$ cat src/rtl/issue_queue.sv
// Oldest-first collapsing issue queue: holds renamed uops until both sources are
// ready, then selects the oldest eligible entry into a registered output slot.
module issue_queue #(
    parameter int DEPTH     = 8,
    parameter int PREG_W    = 6,
    parameter int PAYLOAD_W = 32,
    parameter int NUM_WAKE  = 4
) (
    input  logic                         clk,
    input  logic                         rst,
    input  logic                         flush,
    input  logic                         disp_valid,
    output logic                         disp_ready,
    input  logic [PREG_W-1:0]            disp_src1_index,
    input  logic [PREG_W-1:0]            disp_src2_index,
    input  logic                         disp_src1_rdy,
    input  logic                         disp_src2_rdy,
    input  logic [PREG_W-1:0]            disp_dst_index,
    input  logic [PAYLOAD_W-1:0]         disp_payload,
    input  logic [NUM_WAKE-1:0]          wake_valid,
    input  logic [NUM_WAKE*PREG_W-1:0]   wake_tag,
    output logic                         sel_valid,
    input  logic                         sel_ready,
    output logic [PREG_W-1:0]            sel_src1_index,
    output logic [PREG_W-1:0]            sel_src2_index,
    output logic [PREG_W-1:0]            sel_dst_index,
    output logic [PAYLOAD_W-1:0]         sel_payload,
    output logic [$clog2(DEPTH+1)-1:0]   count
);
    localparam int CW = $clog2(DEPTH+1);

    function automatic logic wake_hit(input logic [PREG_W-1:0]          idx,
                                      input logic [NUM_WAKE-1:0]        wv,
                                      input logic [NUM_WAKE*PREG_W-1:0] wt);
        logic hit;
        hit = 1'b0;
        for (int l = 0; l < NUM_WAKE; l++) begin
            hit = hit | (wv[l] & (wt[l*PREG_W +: PREG_W] == idx));
        end
        return hit;
    endfunction

    logic [PREG_W-1:0]    src1_r [DEPTH];
    logic [PREG_W-1:0]    src2_r [DEPTH];
    logic [PREG_W-1:0]    dst_r  [DEPTH];
    logic [PAYLOAD_W-1:0] pay_r  [DEPTH];
    logic [DEPTH-1:0]     rdy1_r;
    logic [DEPTH-1:0]     rdy2_r;
    logic [CW-1:0]        count_r;

    logic                 sel_valid_r;
    logic [PREG_W-1:0]    sel_src1_r;
    logic [PREG_W-1:0]    sel_src2_r;
    logic [PREG_W-1:0]    sel_dst_r;
    logic [PAYLOAD_W-1:0] sel_pay_r;

    logic [DEPTH-1:0]     elig_s;
    logic                 any_elig_s;
    logic [CW-1:0]        take_idx_s;
    logic [PREG_W-1:0]    take_src1_s;
    logic [PREG_W-1:0]    take_src2_s;
    logic [PREG_W-1:0]    take_dst_s;
    logic [PAYLOAD_W-1:0] take_pay_s;
    logic                 slot_free_s;
    logic                 take_s;
    logic                 disp_fire_s;
    logic                 disp_rdy1_s;
    logic                 disp_rdy2_s;
    logic [CW-1:0]        wr_pos_s;
    logic [CW-1:0]        n_count_s;

    logic [PREG_W-1:0]    n_src1_s [DEPTH];
    logic [PREG_W-1:0]    n_src2_s [DEPTH];
    logic [PREG_W-1:0]    n_dst_s  [DEPTH];
    logic [PAYLOAD_W-1:0] n_pay_s  [DEPTH];
    logic [DEPTH-1:0]     n_rdy1_s;
    logic [DEPTH-1:0]     n_rdy2_s;

    assign disp_ready     = (count_r != CW'(DEPTH));
    assign count          = count_r;
    assign sel_valid      = sel_valid_r;
    assign sel_src1_index = sel_src1_r;
    assign sel_src2_index = sel_src2_r;
    assign sel_dst_index  = sel_dst_r;
    assign sel_payload    = sel_pay_r;

    // Oldest-eligible select; scanning downward leaves the lowest index winning.
    always_comb begin
        any_elig_s  = 1'b0;
        take_idx_s  = {CW{1'b0}};
        take_src1_s = {PREG_W{1'b0}};
        take_src2_s = {PREG_W{1'b0}};
        take_dst_s  = {PREG_W{1'b0}};
        take_pay_s  = {PAYLOAD_W{1'b0}};
        for (int i = DEPTH - 1; i >= 0; i--) begin
            elig_s[i]   = rdy1_r[i] & rdy2_r[i] & (CW'(i) < count_r);
            take_idx_s  = elig_s[i] ? CW'(i)    : take_idx_s;
            take_src1_s = elig_s[i] ? src1_r[i] : take_src1_s;
            take_src2_s = elig_s[i] ? src2_r[i] : take_src2_s;
            take_dst_s  = elig_s[i] ? dst_r[i]  : take_dst_s;
            take_pay_s  = elig_s[i] ? pay_r[i]  : take_pay_s;
        end
        any_elig_s  = |elig_s;
        slot_free_s = ~sel_valid_r | sel_ready;
        take_s      = slot_free_s & any_elig_s;
        disp_fire_s = disp_valid & disp_ready;
        wr_pos_s    = count_r - CW'(take_s);
        n_count_s   = count_r + CW'(disp_fire_s) - CW'(take_s);
        disp_rdy1_s = disp_src1_rdy | (disp_src1_index == {PREG_W{1'b0}})
                    | wake_hit(disp_src1_index, wake_valid, wake_tag);
        disp_rdy2_s = disp_src2_rdy | (disp_src2_index == {PREG_W{1'b0}})
                    | wake_hit(disp_src2_index, wake_valid, wake_tag);
    end

    // Next entry contents: collapse over the taken entry, apply wakeups, then append dispatch.
    always_comb begin
        for (int i = 0; i < DEPTH; i++) begin
            n_src1_s[i] = src1_r[i];
            n_src2_s[i] = src2_r[i];
            n_dst_s[i]  = dst_r[i];
            n_pay_s[i]  = pay_r[i];
            n_rdy1_s[i] = rdy1_r[i];
            n_rdy2_s[i] = rdy2_r[i];
        end
        for (int i = 0; i < DEPTH - 1; i++) begin
            if (take_s && (CW'(i) >= take_idx_s)) begin
                n_src1_s[i] = src1_r[i+1];
                n_src2_s[i] = src2_r[i+1];
                n_dst_s[i]  = dst_r[i+1];
                n_pay_s[i]  = pay_r[i+1];
                n_rdy1_s[i] = rdy1_r[i+1];
                n_rdy2_s[i] = rdy2_r[i+1];
            end else begin
                n_src1_s[i] = n_src1_s[i];
            end
        end
        for (int i = 0; i < DEPTH; i++) begin
            n_rdy1_s[i] = n_rdy1_s[i] | wake_hit(n_src1_s[i], wake_valid, wake_tag);
            n_rdy2_s[i] = n_rdy2_s[i] | wake_hit(n_src2_s[i], wake_valid, wake_tag);
            if (disp_fire_s && (CW'(i) == wr_pos_s)) begin
                n_src1_s[i] = disp_src1_index;
                n_src2_s[i] = disp_src2_index;
                n_dst_s[i]  = disp_dst_index;
                n_pay_s[i]  = disp_payload;
                n_rdy1_s[i] = disp_rdy1_s;
                n_rdy2_s[i] = disp_rdy2_s;
            end else begin
                n_dst_s[i]  = n_dst_s[i];
            end
        end
    end

    // State update: reset, then flush, then normal queue/slot advance.
    always_ff @(posedge clk) begin
        if (rst) begin
            count_r     <= {CW{1'b0}};
            sel_valid_r <= 1'b0;
            sel_src1_r  <= {PREG_W{1'b0}};
            sel_src2_r  <= {PREG_W{1'b0}};
            sel_dst_r   <= {PREG_W{1'b0}};
            sel_pay_r   <= {PAYLOAD_W{1'b0}};
            rdy1_r      <= {DEPTH{1'b0}};
            rdy2_r      <= {DEPTH{1'b0}};
            for (int i = 0; i < DEPTH; i++) begin
                src1_r[i] <= {PREG_W{1'b0}};
                src2_r[i] <= {PREG_W{1'b0}};
                dst_r[i]  <= {PREG_W{1'b0}};
                pay_r[i]  <= {PAYLOAD_W{1'b0}};
            end
        end else if (flush) begin
            count_r     <= {CW{1'b0}};
            sel_valid_r <= 1'b0;
        end else begin
            count_r <= n_count_s;
            rdy1_r  <= n_rdy1_s;
            rdy2_r  <= n_rdy2_s;
            for (int i = 0; i < DEPTH; i++) begin
                src1_r[i] <= n_src1_s[i];
                src2_r[i] <= n_src2_s[i];
                dst_r[i]  <= n_dst_s[i];
                pay_r[i]  <= n_pay_s[i];
            end
            if (slot_free_s) begin
                sel_valid_r <= any_elig_s;
                if (any_elig_s) begin
                    sel_src1_r <= take_src1_s;
                    sel_src2_r <= take_src2_s;
                    sel_dst_r  <= take_dst_s;
                    sel_pay_r  <= take_pay_s;
                end
            end
        end
    end
endmodule

$ cat config.mk
export PLATFORM = ihp-sg13g2
export DESIGN_NAME = issue_queue
export DESIGN_NICKNAME = d
export VERILOG_FILES = /design/src/rtl/issue_queue.sv
export SDC_FILE = /design/constraint.sdc
export NUM_CORES = 1
export LEC_CHECK = 0
export ABC_AREA = 1
export BUFFER_PORTS_ARGS = -buffer_cell sg13g2_buf_4
export CORE_ASPECT_RATIO = 0.6
export CORE_MARGIN = 20
export CORE_UTILIZATION = 55
export CTS_CLUSTER_DIAMETER = 100
export DETAILED_ROUTE_END_ITERATION = 10
export PLACE_DENSITY = 0.85
export SETUP_SLACK_MARGIN = 0.3
export SYNTH_ARGS = -nofsm -noshare
export SYNTH_HDL_FRONTEND = slang
export SYNTH_SLANG_ARGS = --single-unit
$ cat constraint.sdc
create_clock -name clk -period 2.7 [get_ports clk]
set_input_delay 0.135 -clock clk [delete_from_list [all_inputs] [get_ports clk]]
set_output_delay 0.135 -clock clk [all_outputs]
set_load 0.005 [all_outputs]
## Word-level counts from Yosys, hierarchy flattened

Memories as Yosys holds them, arrays and structs flattened.
Index checks and enable logic that the tools add are counted.

| storage, ports and cells | value |
|---|---|
| memory bits (writable) | 400 |
| flip-flop bits (word level) | 71 |
| logic and storage cells | 497 |
| input bits | 85 |
| memories kept | 4 |

| operators by class | value |
|---|---|
| reduce and logical (&&, ||, !) cells | 21 |
| multiplexer cells | 167 |
| add/sub/neg operators | 3 |
| equal/unequal tests | 80 |
| magnitude comparators | 15 |
| bitwise operators | 199 |

Memory list:

| name | depth | width | rd ports | clocked after memory_dff | write ports | RTL line | source |
|---|---|---|---|---|---|---|---|
| pay_r | 8 | 32 | 8 | 0 | 8 | 46 | `logic [PAYLOAD_W-1:0] pay_r [DEPTH];` |
| dst_r | 8 | 6 | 8 | 0 | 8 | 45 | `logic [PREG_W-1:0] dst_r [DEPTH];` |
| src1_r | 8 | 6 | 8 | 0 | 8 | 43 | `logic [PREG_W-1:0] src1_r [DEPTH];` |
| src2_r | 8 | 6 | 8 | 0 | 8 | 44 | `logic [PREG_W-1:0] src2_r [DEPTH];` |

Operator list:

| operator | count |
|---|---|
| $mux 32 | 31 |
| $mux 6 | 93 |
| $eq 6x6->1 | 72 |
| $or 1x1->1 | 107 |
| $and 1x1->1 | 90 |
| $mux 1 | 35 |
| $mux 3 | 8 |
| $eq 3x4->1 const A | 4 |
| $lt 3x4->1 const A | 4 |
| $logic_and 1x1->1 | 15 |
| $logic_not 6->1 | 2 |
| $ge 3x3->1 const A | 3 |
| $eq 2x4->1 const A | 2 |
| $lt 1x4->1 const A | 2 |
| $lt 2x4->1 const A | 2 |
| $reduce_or 8->1 | 1 |
| $sub 4x1->4 | 2 |
| $ge 1x3->1 const A | 2 |
| $ge 2x3->1 const A | 2 |
| $add 4x1->4 | 1 |
| $eq 1x4->1 const A | 1 |
| $logic_not 4->1 | 1 |
| $ne 4x4->1 const B | 1 |
| $reduce_and 3->1 | 1 |
| 2 further kinds | 3 |

## Logic depth before layout (Yosys ltp)

| depth | value |
|---|---|
| word-level depth | 20 |
| mapped depth | 28 |

## Least setup slack after synthesis

No wires, ideal clock.

| timing path | value |
|---|---|
| kind | reg-to-reg |
| start point | reg count_r[2] (netlist: count[2]) |
| end point | mem pay_r[2][13] (netlist: pay_r[0][77]) |
| path buffers | 8 |
| stages on the path, launching flop included | 20 |
| arrival time | 1.877 ns |
| setup time | 0.122 ns |
| setup slack | 0.701 ns |
| clock period less this slack | 1.999 ns |
| cell sequence | dfrbpq_1 > buf_8 > nor2_2 > buf_8 > nand2_1 > nand3_1 > buf_8 > nand2_1 > buf_8 > nor2_2 > a21oi_2 > buf_4 > xnor2_1 > nor3_2 > nand2_1 > buf_4 > a21oi_2 > buf_4 > buf_8 > mux2_1 |

RTL lines:

| item | RTL line | source |
|---|---|---|
| from (decl) | 49 | `logic [CW-1:0] count_r;` |
| from (signal assigned) | 156 | `count_r <= {CW{1'b0}};` |
| from (signal assigned) | 171 | `count_r <= {CW{1'b0}};` |
| from (signal assigned) | 174 | `count_r <= n_count_s;` |
| to (decl) | 46 |  |

## Final worst setup path

| timing path | value |
|---|---|
| start point | reg count_r[2] (netlist: count[2]) |
| end point | reg rdy1_r[1] |

| between the ends | value |
|---|---|
| word-level cells in the longest chain between the ends | 20 |
| elaborated cells between the ends (all ways) | 48 |
| classes of those cells | add/sub: 1; order compare: 9; eq/ne: 6; mux: 11; bitwise: 18; reduce/logical: 3 |

RTL lines:

| item | RTL line | source |
|---|---|---|
| $lt 3x4->1 | 96 | `elig_s[i] = rdy1_r[i] & rdy2_r[i] & (CW'(i) < count_r);` |
| $and 1x1->1 | 96 |  |
| $mux 3 (8 in series) | 97 | `take_idx_s = elig_s[i] ? CW'(i) : take_idx_s;` |
| $ge 1x3->1 | 126 | `if (take_s && (CW'(i) >= take_idx_s)) begin` |
| $logic_and 1x1->1 | 126 |  |
| $mux 6 | 126 |  |
| $eq 6x6->1 | 38 | `hit = hit \| (wv[l] & (wt[l*PREG_W +: PREG_W] == idx));` |
| $and 1x1->1 | 38 |  |
| $or 1x1->1 (3 in series) | 38 |  |
| $or 1x1->1 | 138 | `n_rdy1_s[i] = n_rdy1_s[i] \| wake_hit(n_src1_s[i], wake_valid, wake_tag);` |
| $mux 1 * | 140 | `if (disp_fire_s && (CW'(i) == wr_pos_s)) begin` |
| to (signal assigned) | 162 | `rdy1_r <= {DEPTH{1'b0}};` |
| to (signal assigned) | 175 | `rdy1_r <= n_rdy1_s;` |
| to (decl) | 47 | `logic [DEPTH-1:0] rdy1_r;` |

Mark *: on every way between the ends. The rest lies on a longest branch, timed or not.
A chain may end at the register's enable or synchronous reset.

==> results.toml <==
[routing]
vias_per_cell = 6.62
firstDrtPassIters = 5
routedWlPerCell_um = 32.2
drtIter0Drc = 3653
wirelength_um = 183000
num_vias = 37700
detail-route-antenna-nets = 0
drc_errors = 0

[floorplan]
die_area_um2 = 142000
initial_utilization_pct = 55.7
die_y_um = 300
nWellTaps = 0
rows = 68
num_io_pins = 141
core_area_um2 = 111000
fp.dieW_um = 474

[sta]
setup_violations = 0
tns_ns = 0
max_slew_margin_pct = 54.9
whs_ns = 0.0585
rsz0062_at_grt = "true"
clock-skew-final_ns = 0.0318
post-route-period-util_pct = 93.2
maxSlewViolCount = 0
drv_fanout = 1
period_needed_ns = 2.52
finalHoldViolCount = 0
postLayoutSetupSlackWorst_ns = 0.183
tightest_slew_ns = 1.13
fmax_mhz = 397

[worst_hold_path]
min_to = "src1_r[1][19]$_SDFFCE_PP0P_"
hp-class = "input pin to flop"
hold_depth = 3
hp-start = "disp_src1_index[1]"

[critical_path]
path_max_fanout = 8
required_ns = 2.90
critPathLaunchType = "flop"
ff2ff_path_depth = 18
path_class = "flop to flop"
cp.arrival_ns = 2.72
regToRegStartpoint = "count[2]$_SDFF_PP0_"
endpoint_kind = "flop"
r2r_end = "rdy1_r[1]$_SDFFE_PP0N_"
r2r_setup_slack_ns = 0.18

[cts]
cts_made_buffers = 76
insertion_delay_ns = 0.34
clock_sinks = 471
cts_tree = "done"
htreeDepth = 4
clkTransAtPathRegs_ns = 0.03
clockBufferDepth = 3
cts_root_buf = "buf_16"

[logic_synthesis]
synth_top_cell_area_share_pct = 37.2
synthesis.area_um2 = 62000
syn_avg_cell_area_um2 = 12.8
synth_cells = 4861
yosysSeqAreaShare_pct = 37.2
yosysWarnings = 1
ys_seq_elements = 471
synth_top_area_cell = "dfrbpq_1"
synthTopCellsByArea = "dfrbpq_1 (37%), o21ai_1 (15%), nand2_1 (11%)"
synth_cell_types = 36

[pwr]
power.switching_w = 0.00328
p_int_w = 0.0143
switching_share_pct = 18.7
p_comb_share_pct = 7.9
power_leakage_nw = 2910
pwr-share-seq_pct = 54.4
cellPowerDensity_nw_per_um2 = 247
clockPowerShare_pct = 37.7
ir_drop_mv = 30.5

[global_routing]
gr-total-overflow = 0
grt_start_max_net_pins = 17
grt_pass1_vias = 34900
grt_util_all_layers_pct = 16.0
antenna_found_initial = 0
grt_pass1_wl_um = 262000

[placement]
gp_congestion = 0.681
port_buffers = 140
dp_slack_ns = 0.153
hpwl_um = 144000
dpl.cell_count = 5508

[layout]
syn_to_final_growth_pct = 14.9
fin_cells = 5702
nFillCells = 5777
final_util_pct = 64.1
antenna_cells = 0
nets = 5783
drive_gt1_share_pct = 8.42
multiInputGateArea_um2 = 30700
seqCellArea_um2 = 23100

[outcome]
status = "finished, violations left"
violations = "fanout limit"

[job]
drv_cap = 0
[final cells by class]
cell class	count	area share (%)
inverter	499	3.89
multi-input combinational	3355	43.0
timing repair buffer	824	10.8
sequential	471	32.4
clock inverter	1	0.00763
tie	471	4.79
clock buffer	81	5.15
[flip-flops by register name (all words and copies together) (netlist names), 8 cells and up]
register,cells
sel_payload,32
dst_r,48
pay_r,256
rdy1_r,8
src2_r,48
src1_r,48
rdy2_r,8
[layer usage]
| layer | wire (um) | share of wire [%] | up-vias | GRT usage [%] |
|---|---|---|---|---|
| Metal5 | 8930 | 4.9 | - | 1.85 |
| Metal2 | 67100 | 37 | 16500 | 30.5 |
| Metal4 | 17700 | 9.7 | 556 | 1.46 |
| Metal1 | - | - | 17700 | - |
| Metal3 | 89700 | 49 | 2976 | 30.0 |
[critical path, stage by stage, from the launching register on]
cell,delay [ns]
dfrbpq_2,0.22
nor2_2,0.15
nand2_1,0.09
nand3_1,0.08
nand2_1,0.15
buf_4,0.16
nand2_1,0.06
buf_2,0.17
buf_2,0.19
nand2_1,0.08
o21ai_1,0.16
inv_1,0.18
nand2_1,0.06
nand2_1,0.08
nor4_1,0.17
nand4_1,0.15
nand4_1,0.11
nand2b_1,0.09
o21ai_1,0.05
[what timing repair did]
| item | in CTS | in global routing |
|---|---|---|
| hold buffers | 0 | 0 |
| gates resized for setup | 14 | 91 |
| pin swaps | 14 | 35 |
| setup buffers | 33 | 79 |
| hold endpoints to repair | 0 | 0 |
| endpoints found under the setup margin | 146 | 355 |
[cell usage after synthesis, drive strengths merged]
cell	count
o21ai	1007
nand2	945
buf	535
inv	499
dfrbpq	471
a21oi	389
nand3	207
nor2	200
a22oi	149
xnor2	148
a221oi	70
nand2b	65
nand4	50
nor3	32
mux2	26
nor4	18
nor2b	17
xor2	12
a21o	5
and2	5
and4	4
nand3b	4
and3	1
or4	1
tiehi	1
[per-stage QoR]
step	total power [W]	instance area, um^2
2_1_floorplan	0.0105	65400
3_3_place_gp	0.0109	66300
3_5_place_dp	0.0109	66300
4_1_cts	0.0174	70400
5_1_grt	0.0179	71300
6_report	0.0176	71300
[layout by cell type, fill, tap and decap left out, types with 149 or more instances in the layout]
| cell type | n |
|---|---|
| inv_1 | 488 |
| o21ai_1 | 1007 |
| dfrbpq_1 | 464 |
| tiehi | 471 |
| a21oi_1 | 376 |
| a22oi_1 | 149 |
| buf_4 | 170 |
| nor2_1 | 190 |
| buf_1 | 529 |
| nand2_1 | 889 |
| nand3_1 | 207 |
[power by group through the flow]
stage / logic (W) / clock network (W) / registers, W
after floorplan: 0.000853 / 0 / 0.00962
after global placement: 0.00122 / 0 / 0.00963
after detailed placement: 0.00125 / 0 / 0.00963
after CTS: 0.00127 / 0.00661 / 0.00956
after global routing: 0.00144 / 0.00688 / 0.00956
final: 0.00138 / 0.00663 / 0.00956
[worst max path at each step]
stage | startpoint | end | depth (start not counted)
6_report | count[2]$_SDFF_PP0_ | rdy1_r[1]$_SDFFE_PP0N_ | 18
5_1_grt | count[1]$_SDFF_PP0_ | rdy2_r[2]$_SDFFE_PP0N_ | 24
4_1_cts | count[2]$_SDFF_PP0_ | dst_r[0][12]$_SDFFCE_PN0P_ | 16
3_5_place_dp | count[1]$_SDFF_PP0_ | rdy2_r[0]$_SDFFE_PP0N_ | 14
3_3_place_gp | rdy2_r[0]$_SDFFE_PP0N_ | rdy2_r[1]$_SDFFE_PP0N_ | 19
2_1_floorplan | count[2]$_SDFF_PP0_ | pay_r[0][77]$_SDFFCE_PN0P_ | 19
[cells by family after synthesis]
logic type	share of synthesized area, %
AOI/OAI and AO/OA	24.9
and+or+nand+nor	19.8
buffers and inverters	13.6
DFF	37.2
xor gates and xnor gates	3.74
muxes	0.761
other	0.0117
Note: power is estimated with default switching activity, not from simulation.
